This design was run with modified .lib files in place of the original ASAP7 PDK's. Gate delays, capacitances and power were changed (see the excerpt below), so these are not the results of the original ASAP7. The PDK's .lef, .gds and wire RC files are unchanged.

$ cat src/rtl/fmap_feeder_pkg.sv
// Shared definitions for the fmap feeder: FSM encoding and skid-buffer geometry.
package fmap_feeder_pkg;

    typedef enum logic [1:0] {
        ST_IDLE     = 2'd0,
        ST_ANNOUNCE = 2'd1,
        ST_STREAM   = 2'd2,
        ST_DRAIN    = 2'd3
    } fsm_state_e;

    localparam int SKID_DEPTH = 2;
    localparam int SKID_CNT_W = $clog2(SKID_DEPTH + 1);
    localparam int SKID_PTR_W = $clog2(SKID_DEPTH);

endpackage

$ cat src/rtl/fmap_skid_buf.sv
// Two-entry FIFO absorbing global-buffer read returns while the loader FIFO is full.
module fmap_skid_buf
    import fmap_feeder_pkg::*;
#(
    parameter int DATA_WIDTH = 16
) (
    input  logic                  clk,
    input  logic                  rst_n,
    input  logic                  push_i,
    input  logic [DATA_WIDTH-1:0] push_data_i,
    input  logic                  pop_i,
    output logic [DATA_WIDTH-1:0] head_o,
    output logic [SKID_CNT_W-1:0] count_o,
    output logic                  empty_o
);

    logic [DATA_WIDTH-1:0] mem_q [SKID_DEPTH];
    logic [SKID_PTR_W-1:0] rd_ptr_q;
    logic [SKID_PTR_W-1:0] wr_ptr_q;
    logic [SKID_CNT_W-1:0] cnt_q;
    logic                  push_ok;
    logic                  pop_ok;

    // A push into a full buffer is still accepted when the head leaves in the same cycle.
    assign push_ok = push_i && ((cnt_q != SKID_CNT_W'(SKID_DEPTH)) || pop_i);
    assign pop_ok  = pop_i && (cnt_q != '0);

    always_ff @(posedge clk or negedge rst_n) begin
        if (!rst_n) begin
            for (int i = 0; i < SKID_DEPTH; i++) begin
                mem_q[i] <= '0;
            end
            rd_ptr_q <= '0;
            wr_ptr_q <= '0;
            cnt_q    <= '0;
        end else begin
            if (push_ok) begin
                mem_q[wr_ptr_q] <= push_data_i;
                wr_ptr_q        <= wr_ptr_q + SKID_PTR_W'(1);
            end
            if (pop_ok) begin
                rd_ptr_q <= rd_ptr_q + SKID_PTR_W'(1);
            end
            cnt_q <= cnt_q + SKID_CNT_W'(push_ok) - SKID_CNT_W'(pop_ok);
        end
    end

    assign head_o  = mem_q[rd_ptr_q];
    assign count_o = cnt_q;
    assign empty_o = (cnt_q == '0);

endmodule

$ cat src/rtl/fmap_feeder.sv
// Streams feature-map words from the global buffer into the per-PE loader FIFO,
// either a whole tile or one column at a time from an internally tracked column pointer.
module fmap_feeder
    import fmap_feeder_pkg::*;
#(
    parameter int DATA_WIDTH         = 16,
    parameter int ADDRESSWIDTH_F_PAD = 8,
    parameter int GB_ADDR_WIDTH      = 12
) (
    input  logic                          clk,
    input  logic                          rst_n,
    input  logic                          send_start,
    input  logic                          send_full_column,
    input  logic [ADDRESSWIDTH_F_PAD-1:0] pixel_num,
    input  logic [ADDRESSWIDTH_F_PAD-1:0] load_one_cloumn_num,
    input  logic [GB_ADDR_WIDTH-1:0]      gb_base_addr,
    output logic                          gb_ren,
    output logic [GB_ADDR_WIDTH-1:0]      gb_raddr,
    input  logic [DATA_WIDTH-1:0]         gb_rdata,
    input  logic                          fifo_full,
    output logic [DATA_WIDTH-1:0]         fmap_in,
    output logic                          fmap_in_en,
    output logic                          fmap_load_start,
    output logic                          load_full_cloumn,
    output logic                          busy,
    output logic                          send_done
);

    localparam int AW = ADDRESSWIDTH_F_PAD;
    localparam int OW = SKID_CNT_W + 1;

    fsm_state_e               state_q, state_d;
    logic [AW-1:0]            count_q, count_d;
    logic [AW-1:0]            issued_q, issued_d;
    logic [AW-1:0]            sent_q, sent_d;
    logic [AW-1:0]            col_ptr_q, col_ptr_d;
    logic [GB_ADDR_WIDTH-1:0] rd_addr_q, rd_addr_d;
    logic                     mode_q, mode_d;
    logic                     inflight_q;

    logic                     issue;
    logic                     pop;
    logic [OW-1:0]            occ_eff;
    logic [AW:0]              col_sum;
    logic [SKID_CNT_W-1:0]    skid_count;
    logic                     skid_empty;
    logic [DATA_WIDTH-1:0]    skid_head;

    fmap_skid_buf #(
        .DATA_WIDTH (DATA_WIDTH)
    ) u_skid (
        .clk         (clk),
        .rst_n       (rst_n),
        .push_i      (inflight_q),
        .push_data_i (gb_rdata),
        .pop_i       (pop),
        .head_o      (skid_head),
        .count_o     (skid_count),
        .empty_o     (skid_empty)
    );

    assign pop = ((state_q == ST_STREAM) || (state_q == ST_DRAIN)) && !skid_empty && !fifo_full;

    // The head leaving this cycle frees its slot, which keeps the stream at one word per cycle.
    assign occ_eff = OW'(skid_count) + OW'(inflight_q) - OW'(pop);
    assign issue   = (state_q == ST_STREAM) && (issued_q < count_q) && (occ_eff < OW'(SKID_DEPTH));

    assign col_sum = {1'b0, col_ptr_q} + {1'b0, load_one_cloumn_num};

    always_comb begin
        state_d         = state_q;
        count_d         = count_q;
        issued_d        = issued_q;
        sent_d          = sent_q;
        rd_addr_d       = rd_addr_q;
        col_ptr_d       = col_ptr_q;
        mode_d          = mode_q;
        fmap_load_start = 1'b0;
        send_done       = 1'b0;

        if (issue) begin
            issued_d  = issued_q + AW'(1);
            rd_addr_d = rd_addr_q + GB_ADDR_WIDTH'(1);
        end
        if (pop) begin
            sent_d = sent_q + AW'(1);
        end

        case (state_q)
            ST_IDLE: begin
                if (send_start) begin
                    mode_d   = send_full_column;
                    issued_d = '0;
                    sent_d   = '0;
                    if (send_full_column) begin
                        count_d   = pixel_num;
                        rd_addr_d = gb_base_addr;
                        col_ptr_d = '0;
                    end else begin
                        count_d   = load_one_cloumn_num;
                        rd_addr_d = gb_base_addr + GB_ADDR_WIDTH'(col_ptr_q);
                    end
                    state_d = ST_ANNOUNCE;
                end
            end
            ST_ANNOUNCE: begin
                fmap_load_start = 1'b1;
                state_d         = (count_q == '0) ? ST_DRAIN : ST_STREAM;
            end
            ST_STREAM: begin
                if (issued_d == count_q) begin
                    state_d = ST_DRAIN;
                end
            end
            ST_DRAIN: begin
                if ((sent_q == count_q) && !inflight_q) begin
                    send_done = 1'b1;
                    state_d   = ST_IDLE;
                    if (!mode_q) begin
                        col_ptr_d = (col_sum >= {1'b0, pixel_num}) ? '0 : col_sum[AW-1:0];
                    end
                end
            end
            default: state_d = ST_IDLE;
        endcase
    end

    always_ff @(posedge clk or negedge rst_n) begin
        if (!rst_n) begin
            state_q    <= ST_IDLE;
            count_q    <= '0;
            issued_q   <= '0;
            sent_q     <= '0;
            col_ptr_q  <= '0;
            rd_addr_q  <= '0;
            mode_q     <= 1'b0;
            inflight_q <= 1'b0;
        end else begin
            state_q    <= state_d;
            count_q    <= count_d;
            issued_q   <= issued_d;
            sent_q     <= sent_d;
            col_ptr_q  <= col_ptr_d;
            rd_addr_q  <= rd_addr_d;
            mode_q     <= mode_d;
            inflight_q <= issue;
        end
    end

    assign gb_ren           = issue;
    assign gb_raddr         = issue ? rd_addr_q : '0;
    assign fmap_in_en       = pop;
    assign fmap_in          = pop ? skid_head : '0;
    assign load_full_cloumn = mode_q;
    assign busy             = (state_q != ST_IDLE);

endmodule

$ cat config.mk
export PLATFORM = asap7
export DESIGN_NAME = fmap_feeder
export DESIGN_NICKNAME = d
export VERILOG_FILES = /design/src/rtl/fmap_feeder_pkg.sv /design/src/rtl/fmap_skid_buf.sv /design/src/rtl/fmap_feeder.sv
export SDC_FILE = /design/constraint.sdc
export NUM_CORES = 1
export LEC_CHECK = 0
export BUFFER_PORTS_ARGS = -buffer_cell BUFx4_ASAP7_75t_R
export CAP_MARGIN = 5
export CORE_MARGIN = 0.5
export CORE_UTILIZATION = 57
export CORNER = TC
export DETAILED_ROUTE_END_ITERATION = 8
export GPL_TIMING_DRIVEN = 0
export PLACE_DENSITY = 0.89
export SYNTH_ARGS = -nofsm -noshare
export SYNTH_HDL_FRONTEND = slang
export SYNTH_HIERARCHICAL = 1
export SYNTH_MINIMUM_KEEP_SIZE = 0
export SYNTH_SLANG_ARGS = --single-unit
export TC_NLDM_LIB_FILES = /design/modified/asap7sc7p5t_AO_RVT_TT_nldm_211120.lib /design/modified/asap7sc7p5t_INVBUF_RVT_TT_nldm_220122.lib /design/modified/asap7sc7p5t_OA_RVT_TT_nldm_211120.lib /design/modified/asap7sc7p5t_SIMPLE_RVT_TT_nldm_211120.lib /design/modified/asap7sc7p5t_SEQ_RVT_TT_nldm_220123.lib
$ cat constraint.sdc
# times in ps, capacitances in fF
create_clock -name clk -period 863 [get_ports clk]
set_input_delay 86.3 -clock clk [delete_from_list [all_inputs] [get_ports clk]]
set_output_delay 86.3 -clock clk [all_outputs]
set_load 0.5 [all_outputs]
$ cat asap7_excerpts/config.mk
# From asap7/config.mk (excerpt)
# A value set with ?= is a default, which the design's own settings replace.
export DONT_USE_CELLS          = *x1p*_ASAP7* *xp*_ASAP7*
export DONT_USE_CELLS          += SDF* ICG*
export IO_PLACER_H             ?= M4
export IO_PLACER_V             ?= M5
export MIN_ROUTING_LAYER       ?= M2
export MIN_CLK_ROUTING_LAYER   ?= M4
export MAX_ROUTING_LAYER       ?= M7
$ cat asap7_excerpts/tech.lef
# From asap7/lef/asap7_tech_1x_201209.lef (excerpt)
LAYER M2
  TYPE ROUTING ;
  DIRECTION HORIZONTAL ;
  WIDTH 0.018 ;
  PITCH 0.045 0.036 ;
END M2
LAYER M3
  TYPE ROUTING ;
  DIRECTION VERTICAL ;
  PITCH 0.036 ;
  WIDTH 0.018 ;
END M3
LAYER M4
  TYPE ROUTING ;
  DIRECTION HORIZONTAL ;
  PITCH 0.048 ;
  WIDTH 0.024 ;
END M4
LAYER M5
  TYPE ROUTING ;
  DIRECTION VERTICAL ;
  PITCH 0.048 ;
  WIDTH 0.024 ;
END M5
LAYER M6
  TYPE ROUTING ;
  DIRECTION HORIZONTAL ;
  PITCH 0.064 ;
  WIDTH 0.032 ;
END M6
LAYER M7
  TYPE ROUTING ;
  DIRECTION VERTICAL ;
  PITCH 0.064 ;
  WIDTH 0.032 ;
  TYPE ROUTING ;
  DIRECTION VERTICAL ;
END M7
# From asap7/lef/asap7sc7p5t_28_R_1x_220121a.lef (excerpt)
SITE asap7sc7p5t
  CLASS CORE ;
  SIZE 0.054 BY 0.270 ;
END asap7sc7p5t
$ cat asap7_excerpts/setRC.tcl
# From asap7/setRC.tcl (excerpt)
# Resistance in kohm and capacitance in fF, per um of wire. Final timing uses extracted values instead.
set_layer_rc -layer M2 -resistance 4.62311E-02 -capacitance 1.84542E-01
set_layer_rc -layer M3 -resistance 3.63251E-02 -capacitance 1.53955E-01
set_layer_rc -layer M4 -resistance 2.03083E-02 -capacitance 1.89434E-01
set_layer_rc -layer M5 -resistance 1.93005E-02 -capacitance 1.71593E-01
set_layer_rc -layer M6 -resistance 1.18619E-02 -capacitance 1.76146E-01
set_layer_rc -layer M7 -resistance 1.25311E-02 -capacitance 1.47030E-01
set_wire_rc -signal -resistance 3.23151E-02 -capacitance 1.73323E-01
set_wire_rc -clock -resistance 5.13971E-02 -capacitance 1.44549E-01
$ cat asap7_excerpts/modified/cells.lib
/* Modified .lib (not the original ASAP7 values) */
/* An excerpt, not the whole library; the values are the modified ones that the flow read. It holds,
   for a selection of cell families, the type with the most instances after synthesis of the first
   run. It also covers part of the worst setup path after layout of the first run. Delay tables are
   given for some arcs of that path, cut to the rows and columns near its slews and loads. Further
   tables are examples, with their first few index points only. All files have the units and
   conditions of the first. Other cells, attributes and tables are omitted. */
/* /design/modified/asap7sc7p5t_AO_RVT_TT_nldm_211120.lib (modified) */
library (asap7sc7p5t_AO_RVT_TT_nldm_211120) {
  delay_model : table_lookup;
  capacitive_load_unit (1,ff);
  leakage_power_unit : "1pW";
  time_unit : "1ps";
  voltage_unit : "1V";
  nom_voltage : 0.7;
  lu_table_template (delay_template_7x7_x1) {
    variable_1 : input_net_transition;
    variable_2 : total_output_net_capacitance;
  }
  cell (AO21x1_ASAP7_75t_R) {
    area : 0.08748;
    leakage_power () {
      value : 137.106;
    }
    pin (Y) {
      direction : output;
      function : "(A1 * A2) + (B)";
      timing () {
        related_pin : "A2";
        timing_sense : positive_unate;
        timing_type : combinational;
        cell_fall (delay_template_7x7_x1) {
          index_1 ("20, 40, 80");
          index_2 ("0.72, 1.44");
          values ( \
            "18.9043, 21.3438", \
            "22.9036, 25.4479", \
            "28.459, 31.0889" \
          );
        }
      }
    }
    pin (A1) {
      direction : input;
      capacitance : 0.706152;
    }
    pin (A2) {
      direction : input;
      capacitance : 0.723925;
    }
    pin (B) {
      direction : input;
      capacitance : 0.724836;
    }
  }
}
/* /design/modified/asap7sc7p5t_INVBUF_RVT_TT_nldm_220122.lib (modified) */
library (asap7sc7p5t_INVBUF_RVT_TT_nldm_211120) {
  lu_table_template (delay_template_7x7_x1) {
    variable_1 : input_net_transition;
    variable_2 : total_output_net_capacitance;
  }
  cell (BUFx2_ASAP7_75t_R) {
    area : 0.0729;
    leakage_power () {
      value : 117.326;
    }
    pin (Y) {
      direction : output;
      function : "A";
    }
    pin (A) {
      direction : input;
      capacitance : 0.678534;
    }
  }
  cell (BUFx4_ASAP7_75t_R) {
    area : 0.10206;
    pin (Y) {
      direction : output;
      function : "A";
      timing () {
        related_pin : "A";
        timing_sense : positive_unate;
        timing_type : combinational;
        cell_rise (delay_template_7x7_x1) {
          index_1 ("10, 20");
          index_2 ("2.88, 5.76, 11.52");
          values ( \
            "25.6629, 29.6956, 36.1931", \
            "29.2669, 33.1133, 39.6916" \
          );
        }
      }
    }
    pin (A) {
      direction : input;
      capacitance : 0.684214;
    }
  }
  cell (INVx1_ASAP7_75t_R) {
    area : 0.04374;
    leakage_power () {
      value : 60.879;
    }
    pin (Y) {
      direction : output;
      function : "!A";
      timing () {
        related_pin : "A";
        timing_sense : negative_unate;
        timing_type : combinational;
        cell_rise (delay_template_7x7_x1) {
          index_1 ("10, 20, 40, 80");
          index_2 ("5.76, 11.52, 23.04");
          values ( \
            "30.1749, 54.0136, 101.613", \
            "34.0804, 57.7939, 105.531", \
            "41.96, 65.6386, 113.188", \
            "57.0356, 81.8509, 129.181" \
          );
        }
      }
    }
    pin (A) {
      direction : input;
      capacitance : 0.638526;
    }
  }
}
/* /design/modified/asap7sc7p5t_OA_RVT_TT_nldm_211120.lib (modified) */
library (asap7sc7p5t_OA_RVT_TT_nldm_211120) {
  lu_table_template (delay_template_7x7_x1) {
    variable_1 : input_net_transition;
    variable_2 : total_output_net_capacitance;
  }
  cell (OA21x2_ASAP7_75t_R) {
    area : 0.10206;
    leakage_power () {
      value : 208.052;
    }
    pin (Y) {
      direction : output;
      function : "(A1 * B) + (A2 * B)";
      timing () {
        related_pin : "A1";
        timing_sense : positive_unate;
        timing_type : combinational;
        cell_rise (delay_template_7x7_x1) {
          index_1 ("5, 10, 20");
          index_2 ("1.44, 2.88, 5.76");
          values ( \
            "21.2452, 24.9598, 31.4071", \
            "22.7771, 26.4892, 32.9284", \
            "26.1113, 29.767, 36.2176" \
          );
        }
      }
    }
    pin (A1) {
      direction : input;
      capacitance : 0.626793;
    }
    pin (A2) {
      direction : input;
      capacitance : 0.660927;
    }
    pin (B) {
      direction : input;
      capacitance : 0.647099;
    }
  }
}
/* /design/modified/asap7sc7p5t_SIMPLE_RVT_TT_nldm_211120.lib (modified) */
library (asap7sc7p5t_SIMPLE_RVT_TT_nldm_211120) {
  lu_table_template (delay_template_7x7_x1) {
    variable_1 : input_net_transition;
    variable_2 : total_output_net_capacitance;
  }
  power_lut_template (power_template_7x7_x1) {
    variable_1 : input_transition_time;
    variable_2 : total_output_net_capacitance;
  }
  cell (AND2x2_ASAP7_75t_R) {
    area : 0.08748;
    leakage_power () {
      value : 175.25;
    }
    pin (Y) {
      direction : output;
      function : "(A * B)";
      timing () {
        related_pin : "B";
        timing_sense : positive_unate;
        timing_type : combinational;
        cell_fall (delay_template_7x7_x1) {
          index_1 ("5, 10, 20, 40, 80, 160");
          index_2 ("1.44, 2.88");
          values ( \
            "25.2801, 29.3958", \
            "27.5282, 31.6666", \
            "32.4154, 36.527", \
            "41.0074, 45.2616", \
            "53.109, 57.6413", \
            "70.0971, 75.1643" \
          );
        }
      }
    }
    pin (A) {
      direction : input;
      capacitance : 0.536492;
    }
    pin (B) {
      direction : input;
      capacitance : 0.584217;
    }
  }
  cell (MAJx2_ASAP7_75t_R) {
    area : 0.13122;
    leakage_power () {
      value : 192.708;
    }
    pin (Y) {
      direction : output;
      function : "(A * B) + (A * C) + (B * C)";
      timing () {
        related_pin : "A";
        timing_sense : positive_unate;
        timing_type : combinational;
        cell_rise (delay_template_7x7_x1) {
          index_1 ("5, 10");
          index_2 ("1.44, 2.88");
          values ( \
            "19.8439, 23.3652", \
            "21.1947, 24.709" \
          );
        }
      }
    }
    pin (A) {
      direction : input;
      capacitance : 0.723118;
    }
    pin (B) {
      direction : input;
      capacitance : 1.36453;
    }
    pin (C) {
      direction : input;
      capacitance : 1.1604;
    }
  }
  cell (NAND2x1_ASAP7_75t_R) {
    area : 0.08748;
    leakage_power () {
      value : 99.4467;
    }
    pin (Y) {
      direction : output;
      function : "(!A) + (!B)";
      timing () {
        related_pin : "A";
        timing_sense : negative_unate;
        timing_type : combinational;
        cell_rise (delay_template_7x7_x1) {
          index_1 ("5, 10, 20");
          index_2 ("0.72, 1.44");
          values ( \
            "13.594, 17.4771", \
            "15.8412, 19.8517", \
            "20.6334, 24.5684" \
          );
        }
      }
      internal_power () {
        related_pin : "B";
        rise_power (power_template_7x7_x1) {
          index_1 ("5, 10, 20");
          index_2 ("0.72, 1.44");
          values ( \
            "0.16675, 0.173383", \
            "0.16019, 0.165387", \
            "0.1537, 0.157654" \
          );
        }
      }
    }
    pin (A) {
      direction : input;
      capacitance : 1.14861;
    }
    pin (B) {
      direction : input;
      capacitance : 1.14878;
    }
  }
  cell (NOR2x1_ASAP7_75t_R) {
    area : 0.08748;
    leakage_power () {
      value : 68.1121;
    }
    pin (Y) {
      direction : output;
      function : "(!A * !B)";
      timing () {
        related_pin : "A";
        timing_sense : negative_unate;
        timing_type : combinational;
        cell_rise (delay_template_7x7_x1) {
          index_1 ("5, 10, 20");
          index_2 ("0.72, 1.44");
          values ( \
            "10.2557, 13.356", \
            "11.9173, 15.042", \
            "14.5553, 18.0323" \
          );
        }
      }
    }
    pin (A) {
      direction : input;
      capacitance : 1.1816;
    }
    pin (B) {
      direction : input;
      capacitance : 1.20027;
    }
  }
  cell (OR3x1_ASAP7_75t_R) {
    area : 0.08748;
    leakage_power () {
      value : 156.083;
    }
    pin (Y) {
      direction : output;
      function : "(A) + (B) + (C)";
    }
    pin (A) {
      direction : input;
      capacitance : 0.680235;
    }
    pin (B) {
      direction : input;
      capacitance : 0.636021;
    }
    pin (C) {
      direction : input;
      capacitance : 0.63635;
    }
  }
  cell (OR3x2_ASAP7_75t_R) {
    area : 0.10206;
    pin (Y) {
      direction : output;
      function : "(A) + (B) + (C)";
      timing () {
        related_pin : "C";
        timing_sense : positive_unate;
        timing_type : combinational;
        cell_fall (delay_template_7x7_x1) {
          index_1 ("5, 10, 20");
          index_2 ("1.44, 2.88, 5.76, 11.52");
          values ( \
            "43.0994, 48.2009, 56.3328, 69.9313", \
            "44.4968, 49.5967, 57.7095, 71.3245", \
            "46.9758, 52.0889, 60.2428, 73.8456" \
          );
        }
      }
    }
    pin (A) {
      direction : input;
      capacitance : 0.680179;
    }
    pin (B) {
      direction : input;
      capacitance : 0.633779;
    }
    pin (C) {
      direction : input;
      capacitance : 0.66754;
    }
  }
  cell (TIEHIx1_ASAP7_75t_R) {
    area : 0.04374;
    leakage_power () {
      value : 1.11358;
    }
    pin (H) {
      direction : output;
      function : "1";
    }
  }
  cell (XNOR2x2_ASAP7_75t_R) {
    area : 0.16038;
    leakage_power () {
      value : 302.767;
    }
    pin (Y) {
      direction : output;
      function : "(A * B) + (!A * !B)";
      timing () {
        related_pin : "A";
        timing_sense : positive_unate;
        timing_type : combinational;
        when : "B";
        cell_rise (delay_template_7x7_x1) {
          index_1 ("5, 10, 20");
          index_2 ("1.44, 2.88");
          values ( \
            "29.4942, 34.4718", \
            "31.0493, 36.0262", \
            "34.0773, 39.0377" \
          );
        }
      }
      internal_power () {
        related_pin : "B";
        when : "!A";
        rise_power (power_template_7x7_x1) {
          index_1 ("5, 10, 20");
          index_2 ("1.44, 2.88, 5.76");
          values ( \
            "0.754124, 0.766195, 0.778056", \
            "0.748027, 0.759597, 0.771024", \
            "0.739049, 0.750619, 0.762696" \
          );
        }
      }
    }
    pin (A) {
      direction : input;
      capacitance : 1.17691;
    }
    pin (B) {
      direction : input;
      capacitance : 1.13782;
    }
  }
}
/* /design/modified/asap7sc7p5t_SEQ_RVT_TT_nldm_220123.lib (modified) */
library (asap7sc7p5t_SEQ_RVT_TT_nldm_220123) {
  lu_table_template (delay_template_7x7) {
    variable_1 : input_net_transition;
    variable_2 : total_output_net_capacitance;
  }
  power_lut_template (passive_power_template_7x1) {
    variable_1 : input_transition_time;
  }
  cell (DFFASRHQNx1_ASAP7_75t_R) {
    area : 0.37908;
    leakage_power () {
      value : 216.416;
    }
    pin (QN) {
      direction : output;
      function : "IQN";
      timing () {
        related_pin : "CLK";
        timing_sense : non_unate;
        timing_type : rising_edge;
        cell_fall (delay_template_7x7) {
          index_1 ("10, 20, 40");
          index_2 ("5.76, 11.52");
          values ( \
            "103.792, 131.032", \
            "108.03, 135.272", \
            "115.176, 142.438" \
          );
        }
      }
    }
    pin (CLK) {
      direction : input;
      capacitance : 0.527705;
      internal_power () {
        when : "(!D * !RESETN * !SETN * !QN)";
        rise_power (passive_power_template_7x1) {
          index_1 ("5, 10");
          values ( \
            "0.416542, 0.412008" \
          );
        }
      }
    }
    pin (D) {
      direction : input;
      capacitance : 0.640314;
    }
    pin (RESETN) {
      direction : input;
      capacitance : 0.843361;
    }
    pin (SETN) {
      direction : input;
      capacitance : 1.23057;
    }
    ff (IQN,IQNN) {
      clear : "!SETN";
      clocked_on : "CLK";
      next_state : "!D";
      preset : "!RESETN";
    }
  }
}
Results with the modified .lib:
* Word level (Yosys, flattened, before mapping)
Index checks and enable logic that the tools add are counted.
** Operators by class
- Add/subtract/negate cells :: 11
- Multiplexer cells :: 33
- Equal/unequal tests :: 11
- Magnitude comparators :: 6
- Bitwise logic cells :: 2
- Reduce and logical (&&, ||, !) cells :: 22
** Operators by type and width (count)
- $mux 8 :: 12
- $mux 16 :: 5
- $mux 12 :: 5
- $bwmux 32 :: 1
- $add 8x1->8 const B :: 2
- $demux 16 s1 :: 1
- $eq 8x8->1 :: 2
- $pmux 8 s2 :: 1
- $add 12x1->12 const B :: 1
- $add 12x8->12 :: 1
- $add 8x8->9 :: 1
- $ge 9x8->1 :: 1
- $logic_and 1x1->1 :: 8
- $logic_not 8->1 :: 1
- $lt 8x8->1 :: 1
- $ne 2x2->1 const B :: 4
- $pmux 2 s4 :: 1
- $mux 2 :: 3
- $reduce_bool 2->1 :: 3
- $reduce_and 5->1 :: 1
- $eq 2x2->1 const B :: 2
- $ge 2x2->1 const B :: 2
- $logic_not 2->1 :: 2
- $mux 1 :: 4
- other kinds (14) :: 20
** Storage, ports and cells
- Bits of input ports :: 49
- Flip-flop bits (word level) :: 84

* Logic depth before layout (Yosys ltp)
Gate-level depths: netlist of the first run.
- Word-level depth :: 11
- Depth in mapped cells :: 15
- Depth with buffers taken out :: 15

* Modules after synthesis
The synthesis of the first run kept the hierarchy.
** Modules (own cells, without submodules)
- fmap_feeder :: seq. area each 18.196 um2, cells an instance 453, area each 60.245 um2, instances 1
- fmap_skid_buf :: seq. area each 13.647 um2, cells an instance 174, area each 27.352 um2, instances 1

* Worst setup path before layout of the first run
OpenSTA, ideal clock, no wires.
- Kind :: flip-flop to flip-flop
- Start point :: register u_skid.cnt_q[0] (netlist: u_skid/count_o[0])
- End point :: register rd_addr_q[11]
- Setup time :: 23.7 ps
- Slack :: 237.8 ps
- Period minus slack after synthesis :: 625.2 ps
- Cell stages (with the launch flop) :: 12
- Arrival time :: 601.5 ps
- Cell sequence :: DFFASRHQNx1 > AND2x2 > OR3x2 > AO21x1 > AND2x2 > OR5x1 > OR2x2 > BUFx3 > OR4x1 > OR5x1 > XOR2x2 > AO21x1
** On the way
- Longest elaborated chain between the ends :: 10
** Ends and longest elaborated chain
- start: declaration :: line fmap_skid_buf.sv:20 : logic [SKID_CNT_W-1:0] cnt_q;
- start signal: assignment :: line fmap_skid_buf.sv:44 : cnt_q <= cnt_q + SKID_CNT_W'(push_ok) - SKID_CNT_W'(pop_ok);
- $logic_not 2->1 * :: line fmap_skid_buf.sv:50 : assign empty_o = (cnt_q == '0);
- named net skid_empty :: line fmap_feeder.sv:46 : logic skid_empty;
- $logic_not 1->1 * :: line fmap_feeder.sv:62 : assign pop = ((state_q == ST_STREAM) || (state_q == ST_DRAIN)) && !skid_empty && !fifo_full;
- $logic_and 1x1->1 * (2 in a row) :: line fmap_feeder.sv:62
- $sub 3x1->3 * :: line fmap_feeder.sv:65 : assign occ_eff = OW'(skid_count) + OW'(inflight_q) - OW'(pop);
- $lt 3x2->1 * :: line fmap_feeder.sv:66 : assign issue = (state_q == ST_STREAM) && (issued_q < count_q) && (occ_eff < OW'(SKID_DEPTH));
- $logic_and 1x1->1 * :: line fmap_feeder.sv:66
- $mux 12 * :: line fmap_feeder.sv:81 : if (issue) begin
- $mux 12 :: line fmap_feeder.sv:91 : if (send_start) begin
- $mux 12 * :: line fmap_feeder.sv:89 : case (state_q)
- named net rd_addr_d[11] :: line fmap_feeder.sv:37 : logic [GB_ADDR_WIDTH-1:0] rd_addr_q, rd_addr_d;
- end signal: assignment :: line fmap_feeder.sv:144 : rd_addr_q <= rd_addr_d;
- end: declaration :: line fmap_feeder.sv:37
Mark *: on every way through the listed nets, which the timed path passes. The rest lies on a longest branch.
A chain may end at the register's enable or synchronous reset.

* Final worst setup path of the first run
- Start point :: register u_skid.cnt_q[0] (netlist: u_skid/count_o[0])
- End point :: output port gb_raddr[1]
** On the way
- Longest elaborated chain between the ends :: 8
** Ends and longest elaborated chain
- $logic_not 2->1 :: line fmap_skid_buf.sv:50
- named net skid_empty :: line fmap_feeder.sv:46
- $logic_not 1->1 :: line fmap_feeder.sv:62
- $logic_and 1x1->1 (2 in a row) :: line fmap_feeder.sv:62
- $sub 3x1->3 :: line fmap_feeder.sv:65
- $lt 3x2->1 :: line fmap_feeder.sv:66
- $logic_and 1x1->1 :: line fmap_feeder.sv:66
- $mux 12 :: line fmap_feeder.sv:151 : assign gb_raddr = issue ? rd_addr_q : '0;
- end: declaration :: line fmap_feeder.sv:18 : output logic [GB_ADDR_WIDTH-1:0] gb_raddr,
The timed path passes the listed nets, and every way through them passes these cells.

* Cells and area after synthesis of the first run, for the excerpt's cell types
** Instances and area
- DFFASRHQNx1 :: count 84, area 31.843 um2
- INVx1 :: count 73, area 3.193 um2
- NAND2x1 :: count 69, area 6.036 um2
- AND2x2 :: count 42, area 3.674 um2
- OA21x2 :: count 34, area 3.470 um2
- XNOR2x2 :: count 25, area 4.010 um2
- OR3x1 :: count 24, area 2.100 um2
- AO21x1 :: count 22, area 1.925 um2
- NOR2x1 :: count 19, area 1.662 um2
- BUFx2 :: count 16, area 1.166 um2
- MAJx2 :: count 14, area 1.837 um2
- OR3x2 :: count 2, area 0.204 um2
- TIEHIx1 :: count 2, area 0.087 um2
- other types (31) :: count 201, area 26.390 um2
- all cells :: count 627, area 87.597 um2

* Worst setup path after layout of the first run, arc by arc
Extracted parasitics: loads include the wires, and delays are computed at the effective capacitance, not at the whole load.
** Start of the path
- Kind :: flip-flop to output port
- Launch clock arrival :: 70.1 ps
** Arcs
- DFFASRHQNx1 :: timing arc CLK -> QN, edge in and out rise -> fall, input wire delay 0.0 ps, slew at the input 30.4 ps, output load 6.76 fF, cell delay 115.9 ps
- AND2x2 :: timing arc B -> Y, edge in and out fall -> fall, input wire delay 0.9 ps, slew at the input 82.2 ps, output load 1.56 fF, cell delay 53.9 ps
- OR3x2 :: timing arc C -> Y, edge in and out fall -> fall, input wire delay 0.1 ps, slew at the input 17.2 ps, output load 5.34 fF, cell delay 58.1 ps
- AO21x1 :: timing arc A2 -> Y, edge in and out fall -> fall, input wire delay 0.4 ps, slew at the input 35.5 ps, output load 0.71 fF, cell delay 21.9 ps
- AND2x2 :: timing arc B -> Y, edge in and out fall -> fall, input wire delay 0.1 ps, slew at the input 8.8 ps, output load 0.66 fF, cell delay 24.7 ps
- OR5x1 :: timing arc E -> Y, edge in and out fall -> fall, input wire delay 0.1 ps, slew at the input 10.0 ps, output load 4.92 fF, cell delay 81.7 ps
- OR2x2 :: timing arc B -> Y, edge in and out fall -> fall, input wire delay 0.9 ps, slew at the input 58.7 ps, output load 0.81 fF, cell delay 43.8 ps
- BUFx3 :: timing arc A -> Y, edge in and out fall -> fall, input wire delay 0.0 ps, slew at the input 13.0 ps, output load 9.31 fF, cell delay 29.1 ps
- INVx1 :: timing arc A -> Y, edge in and out fall -> rise, input wire delay 1.2 ps, slew at the input 27.6 ps, output load 5.99 fF, cell delay 37.7 ps
- AND2x2 :: timing arc B -> Y, edge in and out rise -> rise, input wire delay 0.4 ps, slew at the input 61.6 ps, output load 1.24 fF, cell delay 42.9 ps
- BUFx4 :: timing arc A -> Y, edge in and out rise -> rise, input wire delay 0.2 ps, slew at the input 16.4 ps, output load 0.61 fF, cell delay 24.9 ps
** End of the path
- Arrival time :: 609.3 ps
- Data required time :: 776.7 ps
- Slack :: 167.4 ps

Results with the modified .lib:
==> summary.md, run 1 <==
| Metric | Value |
|---|---|
| I/O Pins | `83` |
| Post-synth top area cell | `DFFASRHQNx1` |
| CTS Hold Bufs | `0` |
| Slowest cell on crit path | `DFFASRHQNx1` |
| Worst Clk Skew | `5.37 ps` |
| Wire length on M2 | `~600 um` |
| CTS tree | `built` |
| Avg WL per Cell | `1.96 um` |
| Delay-heaviest family, CP | `simple AND/OR/NAND/NOR gates` |
| Cells after Synth | `around 630` |
| CP peak stage delay | `116 ps` |
| Cell mode on critical path | `AND2x2` |
| # fillers | `753` |
| Final Wtd Congestion | `0.569` |
| XOR/XNOR share of the synthesized area | `8.06%` |
| Top post-synthesis cells by area | `DFFASRHQNx1 36%, NAND2x1 6.9%, XNOR2x2 4.6%` |
| Simple-Gate Fraction of Synth Area | `21.9%` |
| Slew HR | `17.3%` |
| Most frequent cell after synthesis | `DFFASRHQNx1` |
| Design area | `104 um^2` |
| LEAKAGE | `78.0 nW` |
| Postcts setup bufs | `0` |
| WL final | `1760 um` |
| Sequential cell area fraction in the yosys report | `36.4%` |
| Mapped cell area | `87.6 um^2` |
| Initial core utilization | `58.6%` |
| Sink Count | `between 80 and 90` |
| Fin crit period | `696 ps` |
| Total congestion overflow | `0` |
| Clk buf depth | `2` |
| Clock-pin slew on the worst setup and hold paths | `31 ps` |
| Worst VDD drop | `0.00270 V` |
| Final Core Density | `69.4%` |
| TritonCTS Buffers | `9` |
| Place WS | `about 200 ps` |
| Top-area cell type share of the netlist area | `36.4%` |
| Total power | `0.913 mW` |
| Critical path class | `flip-flop to output port` |
| Fin Setup TNS | `0 ps` |
| Drt first pass iters | `4` |
| Largest net degree at the start of global routing | `85` |
| Ys async rst share | `100%` |
| PortBufs | `82` |
| Dpl cell area | `a little over 100 um^2` |
| Die area | `179 um^2` |
| Area of the multi-input gates | `50.2 um^2` |
| Rows | `45` |
| Worst setup SP type | `flip-flop` |
| Final ANT Viol Nets | `0` |
| Area added between synthesis and finish | `18.4%` |
| DRC | `0` |
| First-pass GRT wire length | `2830 um` |
| Warnings from Yosys | `33` |
| CTS H-tree lvls | `3` |
| HP Class | `input port to async pin` |
| Setup Viol. Count Final | `0` |
| Routed wl M4 | `189 um` |
| Root buffer cell | `BUFx4` |
| Vert. Die Dim | `13.4 um` |
| Vias/cell | `roughly 7.2` |
| Critical path endpoint category | `output port` |
| CORE AREA | `150 um^2` |
| Chip width | `13.4 um` |
| DR WL M3 | `928 um` |
| Yosys cell types | `44` |
| Tcrit/Tclk final | `80.6%` |
| Synth cell count leaders | `84 x DFFASRHQNx1, 73 x INVx1, 69 x NAND2x1, 42 x AND2x2, 34 x OA21x2` |
| Share of layout cells above drive strength 1 | `between 30% and 40%` |
| Drt initial violations | `193` |
| CP required | `777 ps` |
| CP Buf/Inv Count | `3` |
| Max-cap violations | `0` |
| Synth Flop Type | `DFFASRHQNx1` |
| Synthesized area per cell | `0.140 um^2` |
| ANT cells | `0` |
| RSZ-0062 raised after global routing | `no` |
| Final hold violation count | `0` |
| Critical path cell sequence | `AND2x2 -> OR3x2 -> AO21x1 -> AND2x2 -> OR5x1 -> OR2x2 -> BUFx3 -> INVx1 -> AND2x2 -> BUFx4` |
| Synth Register Bits | `84` |
| Largest family of logic cells by synthesized area | `compound AO/OA/AOI/OAI gates` |
| Sequential Area | `31.8 um^2` |
| Vias in the first global route | `6,019` |
| Worst Tran Pin Value | `264 ps` |
| Pwr dens | `8800 mW/mm^2` |
| Adder-cell area share of the yosys netlist | `3.26%` |
| Slew Limit Fails | `0` |
| Post-synthesis compound-gate area fraction | `24.1%` |
| Vias | `6,465` |
| Critical Path Fanout Max | `9` |
| Post-DP HPWL | `1370 um` |
| Total track usage | `12.2%` |
| Clk Latency, worst-skew pair | `70 ps` |
| Max Fclk | `approximately 1.4 GHz` |
| Setup slack after layout | `approximately 170 ps` |
| CP Data Arrival Time | `about 610 ps` |
| Nets | `approximately 860` |
| Status | `completed` |
| CTS resizes | `0` |
==> power by group <==
part           total (mW)  internal (mW)  switching, mW  leakage, nW
sequential          0.358          0.291         0.0674         10.9
clock              0.0731         0.0268         0.0464         1.77
combinational       0.482          0.274          0.208         65.3
total               0.913          0.591          0.322         78.0
==> per-stage QoR <==
stage	instances	hold WS [ps]
after floorplan	709	59.6
after CTS	897	35.8
final	897	30.5
after detailed placement	881	71.6
after global routing	897	30.9
after global placement	881	70.6
==> final timing paths <==
kind                              startpoint                to  slack [ps]  cells past startpoint
max reg2reg                u_skid/count_o[0]     rd_addr_q[11]         195                     11
max in group asynchronous              rst_n         sent_q[4]         753                      1
min                                    rst_n  u_skid/mem_q[16]          31                      1
min reg2reg                  u_skid/mem_q[7]   u_skid/mem_q[7]          71                      1
min in group clk                 gb_rdata[2]  u_skid/mem_q[18]          37                      2
max                        u_skid/count_o[0]       gb_raddr[1]         167                     10
==> state kept, by name, indices dropped and copies added (netlist names) <==
name,cells
col_ptr_q,8
count_q,8
inflight_q,1
issued_q,8
load_full_cloumn,1
rd_addr_q,12
sent_q,8
state_q,2
u_skid/count_o,2
u_skid/mem_q,32
u_skid/rd_ptr_q,1
u_skid/wr_ptr_q,1
==> cell usage in the layout (no fill, tap or decap), types with 20 or more instances in the layout <==
cell / synthesis / final
AND2x2: 42 / 42
OAI22x1: 27 / 27
AO21x1: 22 / 22
TIEHIx1: 2 / 84
OR3x1: 24 / 24
BUFx4: 0 / 91
NAND2x1: 69 / 69
INVx1: 73 / 74
AOI21x1: 20 / 20
DFFASRHQNx1: 84 / 84
XNOR2x2: 25 / 25
AND3x1: 26 / 26
OA21x2: 34 / 34
==> metal layers <==
layer,up-vias,GRT usage [%],share of wire (%)
M3,432,26.5,53
M6,0,0,0
M4,52,2.14,11
M1,2412,-,-
M5,2,3.14,2.3
M2,3567,27.5,34
M7,-,0,0
==> cell type report <==
cell class	count	area share [%]
buffer	23	2.11
clock buffer	10	1.05
clock inverter	6	0.464
inverter	74	3.18
multi-input combinational	444	48.4
sequential	84	30.7
tap	90	2.53
tie	84	3.54
timing repair buffer	82	8.07
==> kinds of logic after synthesis <==
kind of cell / Yosys count
and+or+nand+nor: 213
xor gates and xnor gates: 44
DFF: 84
AOI/OAI and AO/OA: 168
buffers and inverters: 97
adders and majority gates: 19
other: 2
(Power assumes the default switching activity.)
==> run 2, diff against run 1 <==
--- a/config.mk
+++ b/config.mk
@@ -5,6 +5,7 @@
 export SDC_FILE = /design/constraint.sdc
 export NUM_CORES = 1
 export LEC_CHECK = 0
+export ABC_AREA = 1
 export BUFFER_PORTS_ARGS = -buffer_cell BUFx4_ASAP7_75t_R
 export CAP_MARGIN = 5
 export CORE_MARGIN = 0.5
==> constraint.sdc (replaced) <==
# times in ps, capacitances in fF
create_clock -name clk -period 650 [get_ports clk]
set_input_delay 65 -clock clk [delete_from_list [all_inputs] [get_ports clk]]
set_output_delay 65 -clock clk [all_outputs]
set_load 0.5 [all_outputs]
Results with the modified .lib:
==> run 2 against run 1 <==
  * Area after synthesis rose by 4.7%
  * Non-clock buffer count rose by 3
  * Setup slack got worse by 140 ps
  * First-iteration DRC count fell by 49%
  * Sequential cell count did not move
  * Via count rose by 5.3%
  * Combinational power fell by 7.7%
  * Register-to-register slack got worse by 110 ps
  * Worst hold slack got worse by 20 ps
  * Sequential power fell by 24%
  * Clock power rose by 40%
  * Clock skew fell by 0.098 ps
  * Largest cell class unchanged
  * Largest power group unchanged
==> summary.md, run 2 <==
| Metric | Value |
|---|---|
| Status | `completed` |
| Final hold slack | `11.0 ps (-19.5 ps)` |
| Rows | `46 (+2.2%)` |
| Root buffer cell | `BUFx4` |
| Total track usage | `11.9% (-0.36 points)` |
| Nets | `957 (+12%)` |
| WL final | `1790 um (+1.8%)` |
| RSZ-0062 raised after global routing | `no` |
| Commonest non-fill, non-tap cell in the layout | `NOR2x1` |
| DR WL M3 | `943 um (+1.6%)` |
| Top post-synthesis cells by area | `DFFASRHQNx1 35%, NOR2x1 13%, AO21x1 7.7%` |
| Sink Count | `84 (unchanged)` |
| Synthesized area per cell | `0.126 um^2 (-9.8%)` |
| CORE AREA | `157 um^2 (+4.9%)` |
| Post-synth top area cell | `DFFASRHQNx1` |
| Slew HR | `20.3% (+3.0 points)` |
| Worst Clk Skew | `5.27 ps (-0.0981 ps)` |
| # fillers | `845 (+12%)` |
| Sequential Area | `31.8 um^2 (unchanged)` |
| Critical path class | `flip-flop to output port` |
| Critical Path Fanout Max | `10 (+1)` |
| Vias | `6,806 (+5.3%)` |
| ANT cells | `0 (unchanged)` |
| Critical path endpoint category | `output port` |
| Tcrit/Tclk final | `between 90% and 100%` |
| Worst setup SP type | `flip-flop` |
| Most frequent cell after synthesis | `NOR2x1` |
| Die area | `187 um^2 (+4.4%)` |
| CP peak stage delay | `119 ps (+3 ps)` |
| Final Wtd Congestion | `0.568 (-0.21%)` |
| Worst VDD drop | `0.00221 V (-18%)` |
| Warnings from Yosys | `33 (unchanged)` |
| Synth Flop Type | `DFFASRHQNx1` |
| CTS H-tree lvls | `3 (unchanged)` |
| Wire length on M2 | `639 um (+6.0%)` |
| Vias/cell | `6.81 (-5.5%)` |
| Initial core utilization | `58.5% (-0.10 points)` |
| Final hold violation count | `0 (unchanged)` |
| Ys async rst share | `100% (unchanged)` |
| Yosys cell types | `41 (-6.8%)` |
| HP Class | `input port to flip-flop` |
| Area of the multi-input gates | `51.8 um^2 (+3.1%)` |
| Setup Viol. Count Final | `0 (unchanged)` |
| Max Fclk | `~1.6 GHz` |
| Postcts setup bufs | `0 (unchanged)` |
| Clock-pin slew on the worst setup and hold paths | `31 ps (about the same)` |
| Synth cell count leaders | `135 x NOR2x1, 118 x INVx1, 84 x DFFASRHQNx1, 81 x AO21x1, 48 x NAND2x1` |
| Top flop regs | `u_skid/mem_q (32), rd_addr_q (12)` |
| CP Data Arrival Time | `558 ps (-51 ps)` |
| Max reg flops | `32 (unchanged)` |
| Drt first pass iters | `4 (unchanged)` |
| Largest Register | `u_skid/mem_q` |
| CP required | `585 ps (-192 ps)` |
| CTS Hold Bufs | `0 (unchanged)` |
| Synth Register Bits | `84 (unchanged)` |
| LEAKAGE | `87.4 nW (+12%)` |
| Final ANT Viol Nets | `0 (unchanged)` |
| Post-DP HPWL | `1420 um (+4.1%)` |
| Most frequent cells in the layout | `135 x NOR2x1, 118 x INVx1, 91 x BUFx4` |
| Area added between synthesis and finish | `18.0%` |
| Routed wl M4 | `182 um (-3.7%)` |
| Critical path cell sequence | `INVx1 -> NOR2x1 -> NOR2x2 -> NAND2x2 -> OA21x2 -> OAI21x1 -> AO21x1 -> BUFx3 -> BUFx2 -> NOR2x1 -> BUFx4` |
| I/O Pins | `83 (unchanged)` |
| Fin crit period | `623 ps` |
| Max-cap violations | `0 (unchanged)` |
| Share of layout cells above drive strength 1 | `24.7% (-12 points)` |
| Cell mode on critical path | `NOR2x1` |
| TritonCTS Buffers | `9 (unchanged)` |
| Slowest cell on crit path | `DFFASRHQNx1` |
| Top-area cell type share of the netlist area | `34.7% (-1.6 points)` |
| Fin Setup TNS | `0 ps (unchanged)` |
| Final Core Density | `69.0% (-0.38 points)` |
| First-pass GRT wire length | `2930 um (+3.3%)` |
| Slew Limit Fails | `0 (unchanged)` |
| DRC | `0 (unchanged)` |
| PortBufs | `82 (unchanged)` |
| Clk Latency, worst-skew pair | `70 ps (about the same)` |
| CTS tree | `built` |
| Cells after Synth | `728 (+16%)` |
| Vert. Die Dim | `13.7 um (+2.2%)` |
| Pwr dens | `7570 mW/mm^2 (-14%)` |
| Drt initial violations | `98 (-49%)` |
| Largest net degree at the start of global routing | `85 (unchanged)` |
| Worst Tran Pin Value | `255 ps (-9.53 ps)` |
| Avg WL per Cell | `1.79 um (-8.6%)` |
| CTS resizes | `0 (unchanged)` |
| Chip width | `13.7 um (+2.2%)` |
| Mapped cell area | `91.7 um^2 (+4.7%)` |
| Clk buf depth | `2 (unchanged)` |
| Sequential cell area fraction in the yosys report | `34.7% (-1.6 points)` |
| Total congestion overflow | `0 (unchanged)` |
| Vias in the first global route | `6,325 (+5.1%)` |
## run 2: cell types whose count changed after synthesis, sizes merged, moves of 12 or more
cell,before,now
AND2,43,13
OAI21,11,23
AO21,22,101
NOR2,19,138
OA21,34,16
XNOR2,25,7
OAI22,27,4
NAND2,69,50
OR3,26,4
INV,74,120
## run 2: power by group
part	internal (mW)	switching, mW
Combinational	0.224	0.221
Sequential	0.241	0.0311
Clock	0.0414	0.0608
Total	0.507	0.313
## run 2: path summary, 6_finish.rpt
kind                                    from               end  slack (ps)  cells after the start
min in group asynchronous              rst_n  u_skid/mem_q[10]          18                      1
max                        u_skid/count_o[1]       gb_raddr[1]          27                     11
max in group asynchronous              rst_n         sent_q[0]         559                      1
min reg2reg                 u_skid/mem_q[30]  u_skid/mem_q[30]          87                      2
min                             gb_rdata[11]  u_skid/mem_q[27]          11                      2
max reg2reg                     col_ptr_q[1]     rd_addr_q[10]          85                     16
## run 2: area by class of cell
class	instances	area share [%]
Sequential cell	84	29.4
Tie cell	84	3.39
Clock inverter	4	0.539
Timing Repair Buffer	82	7.73
Buffer	26	2.51
Multi-Input combinational cell	496	47.8
Clock buffer	11	1.20
Tap cell	92	2.48
Inverter	120	4.93
## run 2: logic make-up (layout without fill, tap and decap cells)
group	Yosys count	in the layout	synth area share (%)
AND/OR/NAND/NOR	249	249	24.7
adder cells (fa/ha/maj)	8	8	1.54
other	2	84	0.0954
XOR/XNOR	29	29	5.09
AO/OA/AOI/OAI	210	210	25.0
flip-flops	84	84	34.7
buffers and inverters	146	243	8.77
## run 2: metrics by stage
| step | worst slack, ps | std cells | power, mW | instance area (um^2) |
|---|---|---|---|---|
| 3_5_place_dp | 86.3 | 984 | 0.722 | 106 |
| 3_3_place_gp | 90.7 | 984 | 0.717 | 106 |
| 4_1_cts | 26.2 | 999 | 0.819 | 108 |
| 6_report | 26.7 | 999 | 0.820 | 108 |
| 5_1_grt | 0.701 | 999 | 0.843 | 108 |
| 2_1_floorplan | 119 | 810 | 0.655 | 95.3 |
## run 2: per-layer routing
| layer | vias to the layer above | track usage (%) | share of wire [%] |
|---|---|---|---|
| M1 | 2616 | - | - |
| M6 | 0 | 0 | 0 |
| M2 | 3747 | 27.0 | 36 |
| M3 | 404 | 25.5 | 53 |
| M4 | 39 | 2.79 | 10 |
| M7 | - | 0 | 0 |
| M5 | 0 | 2.30 | 1.6 |
## run 2: critical path, delay by kind of cell (launching register included)
family / cells / cell delay [ps]
simple gates: 4 / 124
buf+inv: 4 / 162
compound gates: 3 / 76
flops: 1 / 119
==> run 3, diff against run 2 <==
--- a/config.mk
+++ b/config.mk
@@ -5,7 +5,6 @@
 export SDC_FILE = /design/constraint.sdc
 export NUM_CORES = 1
 export LEC_CHECK = 0
-export ABC_AREA = 1
 export BUFFER_PORTS_ARGS = -buffer_cell BUFx4_ASAP7_75t_R
 export CAP_MARGIN = 5
 export CORE_MARGIN = 0.5
Results with the modified .lib:
==> run 3 against run 2 <==
  * Clock power is 5% lower
  * Utilization is 0.49 points higher
  * Die area is 4.2% lower
  * Setup slack worse by 8.7 ps
  * Sequential power is 73% higher
  * Sequential share of layout area is 1.2 points higher
  * First-iteration DRC count is 92% higher
  * Critical path type unchanged
  * Highest routed layer unchanged
==> summary.md, run 3 (synthesis results as in run 1) <==
| Metric | Value |
|---|---|
| Chip width | `13.4 um (-2.1%)` |
| Area added between synthesis and finish | `18.6%` |
| CORE AREA | `150 um^2 (-4.7%)` |
| Reg power frac | `38.9% (+5.7 points)` |
| Slowest cell on crit path | `DFFASRHQNx1` |
| Status | `completed` |
| CTS resizes | `0 (unchanged)` |
| Total congestion overflow | `0 (unchanged)` |
| Final hold violation count | `0 (unchanged)` |
| DRC | `0 (unchanged)` |
| CTS tree | `built` |
| Drt first pass iters | `4 (unchanged)` |
| LEAKAGE | `78.2 nW (-11%)` |
| Final hold slack | `9.09 ps (-1.88 ps)` |
| Total track usage | `12.3% (+0.38 points)` |
| Max-cap violations | `0 (unchanged)` |
| PortBufs | `82 (unchanged)` |
| Final ANT Viol Nets | `0 (unchanged)` |
| HP Class | `input port to async pin` |
| Worst Tran Pin Value | `264 ps (+9.39 ps)` |
| Max reg flops | `32 (unchanged)` |
| CP Data Arrival Time | `567 ps (+9 ps)` |
| Dpl cell area | `102 um^2 (-3.9%)` |
| Sink Count | `84 (unchanged)` |
| Top flop regs | `u_skid/mem_q (32), rd_addr_q (12)` |
| WL final | `1760 um (-1.6%)` |
| Reg2reg path depth | `11 (-5)` |
| Cell mode on critical path | `AND2x2` |
| Vias | `6,462 (-5.1%)` |
| Logic gate share of total power | `53.1% (-1.2 points)` |
| Final Wtd Congestion | `0.569 (+0.21%)` |
| Flop2flop setup slack | `25 ps (-59 ps)` |
| Design area | `104 um^2 (-4.0%)` |
| Switch Pwr | `0.428 mW (+37%)` |
| Nets | `858 (-10%)` |
| ANT cells | `0 (unchanged)` |
| Worst setup SP type | `flip-flop` |
| CTS H-tree lvls | `3 (unchanged)` |
| Fin crit period | `632 ps (+8.70 ps)` |
| Vias in the first global route | `6,032 (-4.6%)` |
| Critical path cell sequence | `AND2x2 -> OR3x2 -> AO21x1 -> AND2x2 -> OR5x1 -> OR2x2 -> BUFx3 -> INVx1 -> AND2x2 -> BUFx4` |
| Postcts setup bufs | `2 (+2)` |
| Drt initial violations | `188 (+92%)` |
| Slew HR | `17.4% (-2.9 points)` |
| Rows | `45 (-2.2%)` |
| Clk buf depth | `2 (unchanged)` |
| Clock-pin slew on the worst setup and hold paths | `30 ps (about the same)` |
| Switching Share | `35.2% (-3.0 points)` |
| Tcrit/Tclk final | `97.2% (+1.3 points)` |
| Clk pwr share | `8.0% (-4.5 points)` |
| Clk Latency, worst-skew pair | `70 ps (about the same)` |
| RSZ-0062 raised after global routing | `no` |
| Initial core utilization | `58.6% (+0.10 points)` |
| First-pass GRT wire length | `2840 um (-3.0%)` |
| Root buffer cell | `BUFx4` |
| Commonest non-fill, non-tap cell in the layout | `BUFx4` |
| Share of layout cells above drive strength 1 | `37.3% (+13 points)` |
| CP required | `585 ps (about the same)` |
| Largest Register | `u_skid/mem_q` |
| TritonCTS Buffers | `9 (unchanged)` |
| Worst VDD drop | `0.00360 V (+63%)` |
| Worst Clk Skew | `5.42 ps (+0.142 ps)` |
| Vert. Die Dim | `13.4 um (-2.1%)` |
| Crit Reg-Reg Endpoint | `rd_addr_q[11]` |
| Post-DP HPWL | `1370 um (-3.9%)` |
| Die area | `179 um^2 (-4.2%)` |
| P_int | `0.786 mW (+55%)` |
| Max Fclk | `1.58 GHz (-1.4%)` |
| I/O Pins | `83 (unchanged)` |
| Setup Viol. Count Final | `0 (unchanged)` |
| Critical Path Fanout Max | `9 (-1)` |
| CTS Hold Bufs | `0 (unchanged)` |
| Most frequent cells in the layout | `91 x BUFx4, 84 x DFFASRHQNx1, 84 x TIEHIx1` |
| Avg WL per Cell | `1.96 um (+9.3%)` |
| Vias/cell | `7.19 (+5.5%)` |
| Largest net degree at the start of global routing | `85 (unchanged)` |
| Slew Limit Fails | `0 (unchanged)` |
| CP peak stage delay | `87 ps (-32 ps)` |
| Critical path endpoint category | `output port` |
| R2r startpoint | `u_skid/count_o[0]` |
| Fin Setup TNS | `0 ps (unchanged)` |
| Critical path class | `flip-flop to output port` |
| # fillers | `751 (-11%)` |
| Total power | `1.21 mW (+48%)` |
| Pwr dens | `11,700 mW/mm^2 (+54%)` |
==> run 3: changes by cell type in the layout (fill, tap and decap cells not counted), sizes merged, moves of 19 or more <==
| cell | before | now |
|---|---|---|
| NAND2 | 50 | 69 |
| OR3 | 4 | 26 |
| AND2 | 13 | 43 |
| NOR2 | 138 | 19 |
| AO21 | 101 | 22 |
| INV | 123 | 80 |
| OAI22 | 4 | 27 |
==> run 3: power groups by stage <==
stage	registers (mW)	logic, mW	clock network, mW
floorplan	0.470	0.520	0
detailed placement	0.483	0.636	0
CTS	0.472	0.643	0.0977
finish	0.473	0.645	0.0968
global route	0.477	0.666	0.103
global placement	0.479	0.627	0
==> run 3: area by class of cell <==
type                            instances  area [um^2]  area share (%)
Sequential cell                        84         31.8            30.6
Clock inverter                          6        0.481           0.463
Tie cell                               84         3.67            3.54
Multi-Input combinational cell        444         50.2            48.3
Timing Repair Buffer                   84         8.54            8.22
Buffer                                 23         2.19            2.10
Tap cell                               90         2.62            2.53
Inverter                               74         3.30            3.17
Clock buffer                           10         1.09            1.05
==> run 3: per-layer routing <==
layer | routed length, um | global-route usage, %
M2 | 603 | 27.5
M3 | 927 | 26.6
M4 | 192 | 2.19
M5 | 40 | 3.14
M6 | 0 | 0
M7 | 0 | 0
==> run 3: critical path: cells and delay by family, from the launching register on <==
family	cells	cell delay, ps
and+or+nand+nor	6	292
buffers and inverters	3	92
DFF	1	87
AOI/OAI and AO/OA	1	22
==> run 3: how the worst max path moves through the flow <==
stage	from	endpoint	slack, ps	depth (start not counted)
6_report	u_skid/count_o[0]	gb_raddr[1]	18	10
5_1_grt	u_skid/count_o[0]	gb_raddr[2]	2	10
4_1_cts	u_skid/count_o[0]	gb_raddr[1]	20	10
3_5_place_dp	u_skid/count_o[0]	rd_addr_q[11]	-7	11
3_3_place_gp	u_skid/count_o[0]	rd_addr_q[11]	0.7	11
2_1_floorplan	u_skid/count_o[0]	rd_addr_q[11]	25	11
==> run 3: through the flow <==
| step | std cells | worst slack [ps] | utilization [%] |
|---|---|---|---|
| detailed placement | 881 | -6.83 | 68.3 |
| finish | 899 | 18.0 | 69.5 |
| global route | 899 | 2.12 | 69.5 |
| floorplan | 709 | 24.8 | - |
| global placement | 881 | 0.738 | 68.3 |
| CTS | 899 | 20.0 | 69.5 |
